<file path="src/rtl/clock_mode_ctrl.sv">
// Mode controller for the clock/calendar: NORMAL plus one EDIT state per field, with blink, increment strobes and
// an optional inactivity timeout back to NORMAL (enabled by defining MODE_TIMEOUT_EN).
module clock_mode_ctrl #(
  parameter int N_FIELD   = 6,
  parameter int BLINK_DIV = 25_000_000,
  parameter int TIMEOUT_S = 10
) (
  input  logic                           clk,
  input  logic                           rst,
  input  logic                           btn_mode,
  input  logic                           btn_inc,
  input  logic                           tick_1s,
  output logic [$clog2(N_FIELD+1)-1:0]   state,
  output logic [N_FIELD-1:0]             enable_display,
  output logic [N_FIELD-1:0]             enable_cnt,
  output logic                           enable_pulse_1s,
  output logic                           inc_pulse
);

  localparam int SW = $clog2(N_FIELD + 1);
  localparam int BW = $clog2(BLINK_DIV);

  localparam logic [SW-1:0] S_NORMAL  = '0;
  localparam logic [SW-1:0] S_LAST    = SW'(N_FIELD);
  localparam logic [BW-1:0] BLINK_MAX = BW'(BLINK_DIV - 1);

  if (N_FIELD < 1 || BLINK_DIV < 2 || TIMEOUT_S < 1) begin : g_param_check
    $error("clock_mode_ctrl: illegal parameter value");
  end

  logic [SW-1:0]      state_nxt;
  logic [BW-1:0]      blink_cnt;
  logic [BW-1:0]      blink_cnt_nxt;
  logic               blink_phase;
  logic               blink_phase_nxt;
  logic [N_FIELD-1:0] disp_nxt;
  logic [N_FIELD-1:0] cnt_en_nxt;
  logic               pulse_nxt;
  logic               inc_nxt;
  logic               in_edit;
  logic               inc_accept;
  logic               timeout_hit;

  assign in_edit    = (state != S_NORMAL);
  // Mode wins over a simultaneous increment.
  assign inc_accept = in_edit & btn_inc & ~btn_mode;

`ifdef MODE_TIMEOUT_EN
  localparam int IW = $clog2(TIMEOUT_S + 1);

  logic [IW-1:0] idle_cnt;
  logic [IW-1:0] idle_cnt_nxt;

  // Any button in the expiring-tick cycle clears the counter first, so the timeout is dropped.
  always_comb begin
    idle_cnt_nxt = idle_cnt;
    timeout_hit  = 1'b0;
    if (btn_mode || btn_inc || !in_edit) begin
      idle_cnt_nxt = '0;
    end else if (tick_1s) begin
      if (idle_cnt == IW'(TIMEOUT_S - 1)) begin
        timeout_hit  = 1'b1;
        idle_cnt_nxt = '0;
      end else begin
        idle_cnt_nxt = idle_cnt + IW'(1);
      end
    end
  end

  always_ff @(posedge clk) begin
    if (rst) begin
      idle_cnt <= '0;
    end else begin
      idle_cnt <= idle_cnt_nxt;
    end
  end
`else
  logic unused_tick;

  assign unused_tick = tick_1s;
  assign timeout_hit = 1'b0;
`endif

  // State register, together with the blink generator and the registered outputs.
  always_ff @(posedge clk) begin
    if (rst) begin
      state           <= S_NORMAL;
      blink_cnt       <= '0;
      blink_phase     <= 1'b1;
      enable_display  <= '1;
      enable_cnt      <= '1;
      enable_pulse_1s <= 1'b1;
      inc_pulse       <= 1'b0;
    end else begin
      state           <= state_nxt;
      blink_cnt       <= blink_cnt_nxt;
      blink_phase     <= blink_phase_nxt;
      enable_display  <= disp_nxt;
      enable_cnt      <= cnt_en_nxt;
      enable_pulse_1s <= pulse_nxt;
      inc_pulse       <= inc_nxt;
    end
  end

  // Next-state logic.
  always_comb begin
    state_nxt = state;
    if (btn_mode) begin
      state_nxt = (state == S_LAST) ? S_NORMAL : state + SW'(1);
    end else if (timeout_hit) begin
      state_nxt = S_NORMAL;
    end
  end

  // Blink restarts at phase 1 on every EDIT entry and every accepted increment; it idles in NORMAL.
  always_comb begin
    blink_cnt_nxt   = '0;
    blink_phase_nxt = 1'b1;
    if (state_nxt != S_NORMAL && !btn_mode && !inc_accept) begin
      if (blink_cnt == BLINK_MAX) begin
        blink_cnt_nxt   = '0;
        blink_phase_nxt = ~blink_phase;
      end else begin
        blink_cnt_nxt   = blink_cnt + BW'(1);
        blink_phase_nxt = blink_phase;
      end
    end
  end

  // Output logic, evaluated on next-state values so the registered outputs track the state with no extra lag.
  always_comb begin
    pulse_nxt  = (state_nxt == S_NORMAL);
    inc_nxt    = inc_accept;
    disp_nxt   = '1;
    cnt_en_nxt = '1;
    for (int k = 0; k < N_FIELD; k++) begin
      if (state_nxt != S_NORMAL) begin
        cnt_en_nxt[k] = (state_nxt == SW'(k + 1));
        if (state_nxt == SW'(k + 1)) begin
          disp_nxt[k] = blink_phase_nxt;
        end
      end
    end
  end

endmodule

</file>
<file path="config.mk">
export PLATFORM = asap7
export DESIGN_NAME = clock_mode_ctrl
export DESIGN_NICKNAME = d
export VERILOG_FILES = /design/src/rtl/clock_mode_ctrl.sv
export SDC_FILE = /design/constraint.sdc
export NUM_CORES = 1
export LEC_CHECK = 0
export BUFFER_PORTS_ARGS = -buffer_cell BUFx2_ASAP7_75t_R
export CORE_UTILIZATION = 55
export CORNER = TC
export DETAILED_ROUTE_END_ITERATION = 12
export PLACE_DENSITY_LB_ADDON = 0.2
export REMOVE_ABC_BUFFERS = 1
export SLEW_MARGIN = 15
export SYNTH_ARGS = -nofsm -noshare
export SYNTH_HDL_FRONTEND = slang
export SYNTH_SLANG_ARGS = --single-unit
</file>
<file path="constraint.sdc">
# times in ps, capacitances in fF
create_clock -name clk -period 570 [get_ports clk]
set_clock_uncertainty 20 [all_clocks]
set_input_delay 28.5 -clock clk [delete_from_list [all_inputs] [get_ports clk]]
set_output_delay 28.5 -clock clk [all_outputs]
set_load 2 [all_outputs]
</file>
==> out/results.env, run 1 <==
SETUP-VIOLATIONS-FINAL=0
CTS.CLK_SLEW.WORST_PATHS_PS=36
SYN-CELL-AREA_UM2=26.67
DELAY_CONTRIBUTED_BY_THE_SLOWEST_STAGE_OF_THE_CRITICAL_PATH_PS=74
ANTENNA-DIODE-COUNT=0
YS_FF_LATCH=43
CRITPATHLAUNCHTYPE='flip-flop'
CORE.ROWCOUNT=25
DETAIL_ROUTE.ITER0.VIOLATIONS=39
FINAL_LAYOUT_SIZE_SUFFIX_GT1_FRAC=0.2555
FINAL.PERIOD_UTILIZATION=0.6006
SLEW_VIOLATIONS=0
DRC_ERRORS=0
OUTCOME='finished, final reports clean'
DRV.MAX_CAP_VIOLATION_COUNT=0
YOSYS_WARNINGS=1
MULTI_INPUT_AREA_UM2=12.48
IO_BUFFERS=20
SYNTH_TOP_AREA_FRAC=0.4702
WORST_SLACK_PS=227.7
DIE_X_UM=8.963
INITIAL_CORE_UTIL=0.5716
SYNTHESIS.INSTANCES=203
POST-ROUTE-MIN-PERIOD_PS=342.3
DIE_AREA_UM2=80.34
TRITONCTS_NUM_SINKS=43
ROUTE.VIAS.TOTAL=1773
POSTROUTEANTENNANETS=0
SLOWEST_STAGE='DFFHQNx1'
HOLD_PATH_CLASS='input port to flip-flop'
HOLD_VIOLATIONS=0
ACHIEVABLE-FREQUENCY_MHz=2921
TOTAL_SWITCHING_POWER_W=0.00003446
WL_M2_UM=159
NFILLCELLS=257
WORST_SKEW_PAIR.LATE_LATENCY_PS=54
CTS_BUFFER_DEPTH=2
TOPROUTINGLAYERUSED='M5'
CRITICAL_PATH.CELL_CHAIN='OR5x1 > OR2x2 > OR4x1 > XOR2x2 > OR5x1'
CORE-AREA_UM2=46.66
PATH_CLASS='flip-flop to flip-flop'
P_COMB_FRAC=0.083
GRT.TOTAL_USAGE=0.06652
TRITONCTS_CLOCK_TREE='built'
CLOCKROOTBUFFER='BUFx2'
LEAKAGE_POWER_nW=25.36
WORST_IR_DROP_VDD_mV=1.055
GRT_START_MAX_NET_PINS=23
POST_CTS.REPAIR.SETUP_BUFFERS=0
NUM_IO_PINS=22
YOSYSSEQAREASHARE=0.4702
CRITPATHMAXFANOUT=7
CTS_BUFFERS=5
WIRELENGTH_UM=401
FINAL_CELL_AREA_UM2=29.87
DR_WL_M3_UM=199
GRT.OVERFLOW.TOTAL=0
CHIPHEIGHT_UM=8.963
UNREPAIRED_SETUP_ENDPOINTS_AFTER_GLOBAL_ROUTING='no'
ROUTE.DETAILED.VIAS_PER_INST=6.401
SYN2LAYOUT_AREA_GROWTH_PCT=12.03
CLOCKPOWERSHARE=0.270
WIRE_PER_INST_UM=1.448
WORST-ENDPOINT-REQUIRED_PS=601
GRT_PASS1_VIAS=1635
FINISH.UTILIZATION=0.6403
HTREEDEPTH=2
FIRST_PASS_ITERS=3
TIMING_WORST_SLEW_PIN_VALUE_PS=98.13
GRT_PASS1_WL_UM=684
FINAL_NETS=232
SYN_AREA_PER_CELL_UM2=0.1314
DP_HPWL_UM=299.9
SYNTHDISTINCTLIBCELLS=17
POST-PLACE-WS_PS=230.9
CPMOSTUSEDCELL='OR5x1'
END_KIND='flip-flop'
DETAILROUTE.WIRELENGTH.M4_UM=31
FINALWEIGHTEDCONGESTION=0.5147
POWER.INTERNAL_W=0.0001072
PWR-SHARE-SEQ=0.648
TIMING.MAX_SLEW.REL_SLACK=0.6933
YOSYS.AREA.TOP_TYPE='DFFHQNx1'
SYNTHTOPCELLSBYAREA='DFFHQNx1 (47%), AND3x1 (7.9%), NAND2x1 (6.9%)'
PLACEDINSTANCEAREA_UM2=29.07
REGAREA_UM2=12.54
FINALSETUPTNS_PS=0
POWER.SWITCHING_FRACTION=0.2433
CP_DATA_ARRIVAL_TIME_PS=373
PWR_DENSITY_CELL_mW_PER_MM2=4742
layout by cell type, fill, tap and decap left out:
| cell | synthesis | layout |
|---|---|---|
| AND2x2 | 10 | 10 |
| AND3x1 | 24 | 24 |
| AO21x1 | 7 | 7 |
| AO221x1 | 5 | 5 |
| BUFx2 | 7 | 30 |
| DFFHQNx1 | 43 | 43 |
| INVx1 | 26 | 26 |
| INVx3 | 0 | 1 |
| NAND2x1 | 21 | 21 |
| NOR2x1 | 2 | 2 |
| OA211x2 | 1 | 1 |
| OA21x2 | 2 | 2 |
| OAI21x1 | 7 | 7 |
| OR2x2 | 8 | 8 |
| OR3x1 | 16 | 16 |
| OR4x1 | 10 | 10 |
| OR5x1 | 8 | 8 |
| XOR2x2 | 6 | 6 |
power groups by stage:
| stage | Combinational (W) | Sequential, W | Clock (W) |
|---|---|---|---|
| after floorplan | 0.00000773 | 0.0000955 | 0 |
| after global placement | 0.0000111 | 0.0000956 | 0 |
| after detailed placement | 0.0000113 | 0.0000957 | 0 |
| after CTS | 0.0000117 | 0.0000917 | 0.0000389 |
| after global routing | 0.0000123 | 0.0000918 | 0.0000412 |
| final | 0.0000117 | 0.0000917 | 0.0000382 |
worst max-delay path, delay by kind of cell (launching register included):
| kind | cells | cell delay [ps] |
|---|---|---|
| XOR/XNOR | 1 | 41 |
| flip-flops | 1 | 74 |
| AND/OR/NAND/NOR | 4 | 204 |
metrics by stage:
stage	cells	hold slack (ps)	total power, W
finish	277	4.369	0.0001417
CTS	277	2.787	0.0001423
global route	277	0.5387	0.0001453
floorplan	196	15.78	0.0001033
global placement	266	45.01	0.0001067
detailed placement	266	46.44	0.0001070
synth_stat cells:
cell	count
DFFHQNx1	43
INVx1	26
AND3x1	24
NAND2x1	21
OR3x1	16
AND2x2	10
OR4x1	10
OR2x2	8
OR5x1	8
AO21x1	7
BUFx2	7
OAI21x1	7
XOR2x2	6
AO221x1	5
NOR2x1	2
OA21x2	2
OA211x2	1
repair_timing:
action,CTS,global route
endpoints found under the hold margin,9,0
gates resized for setup,0,0
hold buffers,4,0
per-layer routing:
layer  vias to the layer above  track usage
M7                           -            0
M4                          20      0.03043
M1                         739            -
M6                           0            0
M3                          79       0.1312
M2                         935       0.1417
M5                           0      0.02143
area by class of cell:
cell class | instances | share of cell area
Tap cell | 50 | 0.04880
Timing Repair Buffer | 24 | 0.05857
Clock buffer | 6 | 0.01464
Inverter | 26 | 0.03807
Sequential cell | 43 | 0.4197
Clock inverter | 1 | 0.002440
Multi-Input combinational cell | 127 | 0.4178
worst paths after layout:
check / start / endpoint / slack (ps) / cells after the start
min: btn_mode / inc_pulse / 4 / 4
max reg2reg: blink_cnt[0] / enable_display[0] / 228 / 5
max: blink_cnt[0] / enable_display[0] / 228 / 5
min reg2reg: blink_cnt[21] / blink_cnt[22] / 44 / 2
flip-flops by register name, summed over array words and instances, names as in the netlist:
signal and count:
enable_pulse_1s 1, enable_display 6, enable_cnt 6, blink_phase 1
inc_pulse 1, blink_cnt 25, state 3
cell families after synthesis:
kind of cell,after synthesis,share of synthesized area
simple gates,99,0.3390
flops,43,0.4702
buf+inv,33,0.06178
compound gates,22,0.09295
xor+xnor,6,0.03609
Note: power is estimated with default switching activity, not from simulation.
==> run 2: changes to the inputs <==
--- a/config.mk
+++ b/config.mk
@@ -5,8 +5,9 @@
 export SDC_FILE = /design/constraint.sdc
 export NUM_CORES = 1
 export LEC_CHECK = 0
+export ABC_AREA = 1
 export BUFFER_PORTS_ARGS = -buffer_cell BUFx2_ASAP7_75t_R
-export CORE_UTILIZATION = 55
+export CORE_UTILIZATION = 54
 export CORNER = TC
 export DETAILED_ROUTE_END_ITERATION = 12
 export PLACE_DENSITY_LB_ADDON = 0.2
==> constraint.sdc (replaced) <==
# times in ps, capacitances in fF
create_clock -name clk -period 300 [get_ports clk]
set_clock_uncertainty 20 [all_clocks]
set_input_delay 15 -clock clk [delete_from_list [all_inputs] [get_ports clk]]
set_output_delay 15 -clock clk [all_outputs]
set_load 2 [all_outputs]
==> run 2 against run 1 <==
Net effect: utilization rose by 0.54 points; global-route usage fell by 0.098 points; synthesized cell count rose by 33%; critical path depth rose by 3; critical endpoint is now blink_cnt[23]; highest routed layer unchanged.
==> out/results.env, run 2 <==
FINAL_NETS=319  # +38%
SLEW_VIOLATIONS=0  # unchanged
LARGEST_REG_FLOPS=25  # unchanged
GRT.TOTAL_USAGE=0.06554  # -0.0009805
SYNTHTOPCELLSBYAREA='DFFHQNx1 (35%), NOR2x1 (6.9%), NOR2x2 (6.6%)'
YOSYS_WARNINGS=1  # unchanged
YOSYS.CELL_COUNT.TOP_TYPE='INVx1'
SYN2LAYOUT_AREA_GROWTH_PCT=14.67
REGISTERS.TOP_BY_FF_COUNT='blink_cnt'
SYNTHDISTINCTLIBCELLS=30  # +13
NUM_IO_PINS=22  # unchanged
YOSYSSEQAREASHARE=0.3535  # -0.1167
WORST-ENDPOINT-REQUIRED_PS=325  # -276 ps
PWR-SHARE-SEQ=0.539  # -0.109
SYN-CELL-AREA_UM2=35.47  # +33%
DR_WL_M3_UM=231  # +16%
TIMING.MAX_SLEW.REL_SLACK=0.6573  # -0.03608
END_KIND='flip-flop'
CRITICAL_PATH.CELL_CHAIN='NOR2x2 > AND2x4 > NAND2x2 > NOR3x1 > AOI21x1 > NAND2x2 > BUFx3 > AOI21x1'
LEAKAGE_POWER_nW=35.09  # +38%
POSTROUTEANTENNANETS=0  # unchanged
CTS.CLK_SLEW.WORST_PATHS_PS=45  # +9 ps
DETAIL_ROUTE.ITER0.VIOLATIONS=39  # unchanged
POST-ROUTE-MIN-PERIOD_PS=288.2  # -54.18 ps
FINAL.PERIOD_UTILIZATION=0.9605  # +0.3599
ANTENNA-DIODE-COUNT=0  # unchanged
GRT_PASS1_WL_UM=857  # +25%
POWER.SWITCHING_FRACTION=0.2516  # +0.008321
YOSYS.AREA.TOP_TYPE='DFFHQNx1'
SYNTHESIS.INSTANCES=271  # +33%
DELAY_CONTRIBUTED_BY_THE_SLOWEST_STAGE_OF_THE_CRITICAL_PATH_PS=76  # +2 ps
GRT.OVERFLOW.TOTAL=0  # unchanged
HOLD_PATH_CLASS='input port to flip-flop'
ROUTE.DETAILED.VIAS_PER_INST=5.568  # -13%
CLOCKPOWERSHARE=0.365  # +0.095
ROUTE.VIAS.TOTAL=2077  # +17%
FINALSETUPTNS_PS=0  # unchanged
FIRST_PASS_ITERS=2  # -1
TRITONCTS_NUM_SINKS=43  # unchanged
WL_M2_UM=225  # +42%
DP_HPWL_UM=394.6  # +32%
ASYNC_FLOP_SHARE=0  # unchanged
SYNTH_TOP_AREA_FRAC=0.3535  # -0.1167
FINAL_CELL_AREA_UM2=40.68  # +36%
NFILLCELLS=341  # +33%
SETUP-VIOLATIONS-FINAL=0  # unchanged
CORE-AREA_UM2=63.00  # +35%
SYNTH_COMMONEST_CELLS='INVx1 (53), DFFHQNx1 (43), NOR2x1 (28), NAND2x1 (20)'
CTS_BUFFER_DEPTH=2  # unchanged
DETAILROUTE.WIRELENGTH.M4_UM=29  # -6.5%
SYNTH_FLOP_CELL='DFFHQNx1'
OUTCOME='finished, final reports clean'
TIMING_WORST_SLEW_PIN_VALUE_PS=109.7  # +11.54 ps
DRV.MAX_CAP_VIOLATION_COUNT=0  # unchanged
WIRE_PER_INST_UM=1.340  # -7.4%
INITIAL_CORE_UTIL=0.5631  # -0.008503
PATH_CLASS='flip-flop to flip-flop'
GRT_START_MAX_NET_PINS=16  # -30%
TIMING.HOLD.WS_PS=7.267  # +2.898 ps
CP_DATA_ARRIVAL_TIME_PS=313  # -61 ps
HOLD_VIOLATIONS=0  # unchanged
CLOCKROOTBUFFER='BUFx2'
IO_BUFFERS=20  # unchanged
DIE_X_UM=10.10  # +13%
CRITPATHLAUNCHTYPE='flip-flop'
WIRELENGTH_UM=500  # +25%
CORE.ROWCOUNT=29  # +16%
CTS_BUFFERS=5  # unchanged
TRITONCTS_CLOCK_TREE='built'
TOTAL_SWITCHING_POWER_W=0.00008180  # +140%
P_COMB_FRAC=0.095  # +0.012
PLACEDINSTANCEAREA_UM2=38.96  # +34%
POWER.INTERNAL_W=0.0002433  # +130%
FINALWEIGHTEDCONGESTION=0.5525  # +7.3%
PWR_DENSITY_CELL_mW_PER_MM2=7993  # +69%
DRC_ERRORS=0  # unchanged
HTREEDEPTH=2  # unchanged
YS_FF_LATCH=43  # unchanged
LARGESTREGISTERS='blink_cnt (25), enable_cnt (6), enable_display (6)'
GRT_PASS1_VIAS=2076  # +27%
CRITPATHMAXFANOUT=9  # +2
FINAL_LAYOUT_SIZE_SUFFIX_GT1_FRAC=0.3460  # +0.09053
ACHIEVABLE-FREQUENCY_MHz=3470  # +19%
SLOWEST_STAGE='DFFHQNx1'
FINAL_COMMON_CELL='INVx1'
CHIPHEIGHT_UM=10.10  # +13%
DIE_AREA_UM2=102.1  # +27%
MOSTFREQUENTLAYOUTCELLS='INVx1 (53), DFFHQNx1 (42), BUFx2 (32)'
WORST_SKEW_PAIR.LATE_LATENCY_PS=57  # +2 ps
UNREPAIRED_SETUP_ENDPOINTS_AFTER_GLOBAL_ROUTING='no'
WORST_IR_DROP_VDD_mV=2.918  # +180%
SYN_AREA_PER_CELL_UM2=0.1309  # -0.36%
[run 2: cell count changes in the layout (fill, tap and decap cells not counted), sizes merged, moves of 7 or more]
cell and delta:
NOR2 +42, OR4 -10, OR5 -8, OR2 -7, OR3 -13, AOI21 +10
INV +30, NAND3 +15, AND3 -8, BUF +17
[run 2: critical path: cells and delay by family (launching register included)]
| kind | cells | cell delay (ps) |
|---|---|---|
| compound gates | 2 | 43 |
| buf+inv | 1 | 37 |
| simple gates | 5 | 96 |
| flops | 1 | 76 |
[run 2: per-stage QoR]
stage / power (W) / std cells / setup slack, ps / util
finish: 0.0003251 / 373 / 11.85 / 0.6457
global route: 0.0003340 / 373 / 1.243 / 0.6457
CTS: 0.0003261 / 371 / 6.552 / 0.6427
detailed placement: 0.0002128 / 356 / 13.89 / 0.6184
global placement: 0.0002126 / 356 / 15.00 / 0.6184
floorplan: 0.0002045 / 267 / 2.455 / -
[run 2: layout make-up]
class	instances	area, µm²	area share
Multi-Input combinational cell	168	19.73	0.4849
Sequential cell	43	12.55	0.3086
Timing Repair Buffer	40	3.164	0.07778
Inverter	56	2.522	0.06201
Tap cell	58	1.691	0.04158
Clock buffer	7	0.9185	0.02258
Clock inverter	1	0.1021	0.002509
[run 2: power by group through the flow]
| stage | Clock (W) | Sequential (W) | Combinational, W |
|---|---|---|---|
| final | 0.000119 | 0.000175 | 0.0000310 |
| after global routing | 0.000126 | 0.000176 | 0.0000328 |
| after CTS | 0.000120 | 0.000175 | 0.0000313 |
| after detailed placement | 0 | 0.000183 | 0.0000298 |
| after global placement | 0 | 0.000183 | 0.0000297 |
| after floorplan | 0 | 0.000183 | 0.0000215 |
[run 2: metal layers]
metal  GRT usage  up-vias  part of all wire
M1             -      910                 -
M2        0.1486     1098              0.45
M3        0.1263       52              0.46
M4       0.02474       17             0.058
M5       0.02029        0             0.028
M6             0        0                 0
M7             0        -                 0
[run 2: final timing paths]
kind         slack [ps]     startpoint             to  cells after the start
max                  12  blink_cnt[12]  blink_cnt[23]                      8
min                   7            rst  enable_cnt[3]                      4
max reg2reg          12  blink_cnt[12]  blink_cnt[23]                      8
min reg2reg          54  blink_cnt[13]  blink_cnt[13]                      3
[run 2: cell families after synthesis]
family / after synthesis / share of synthesized area
AO/OA/AOI/OAI: 30 / 0.09905
XOR/XNOR: 14 / 0.06330
buffers and inverters: 60 / 0.09042
flip-flops: 43 / 0.3535
AND/OR/NAND/NOR: 124 / 0.3938
[run 2: timing repair]
| item | 4_1_cts | 5_1_grt |
|---|---|---|
| hold buffers | 7 | 0 |
| setup buffers | 0 | 2 |
| endpoints found under the hold margin | 6 | 0 |
| setup endpoints to repair | 0 | 2 |
| resized for setup | 0 | 1 |
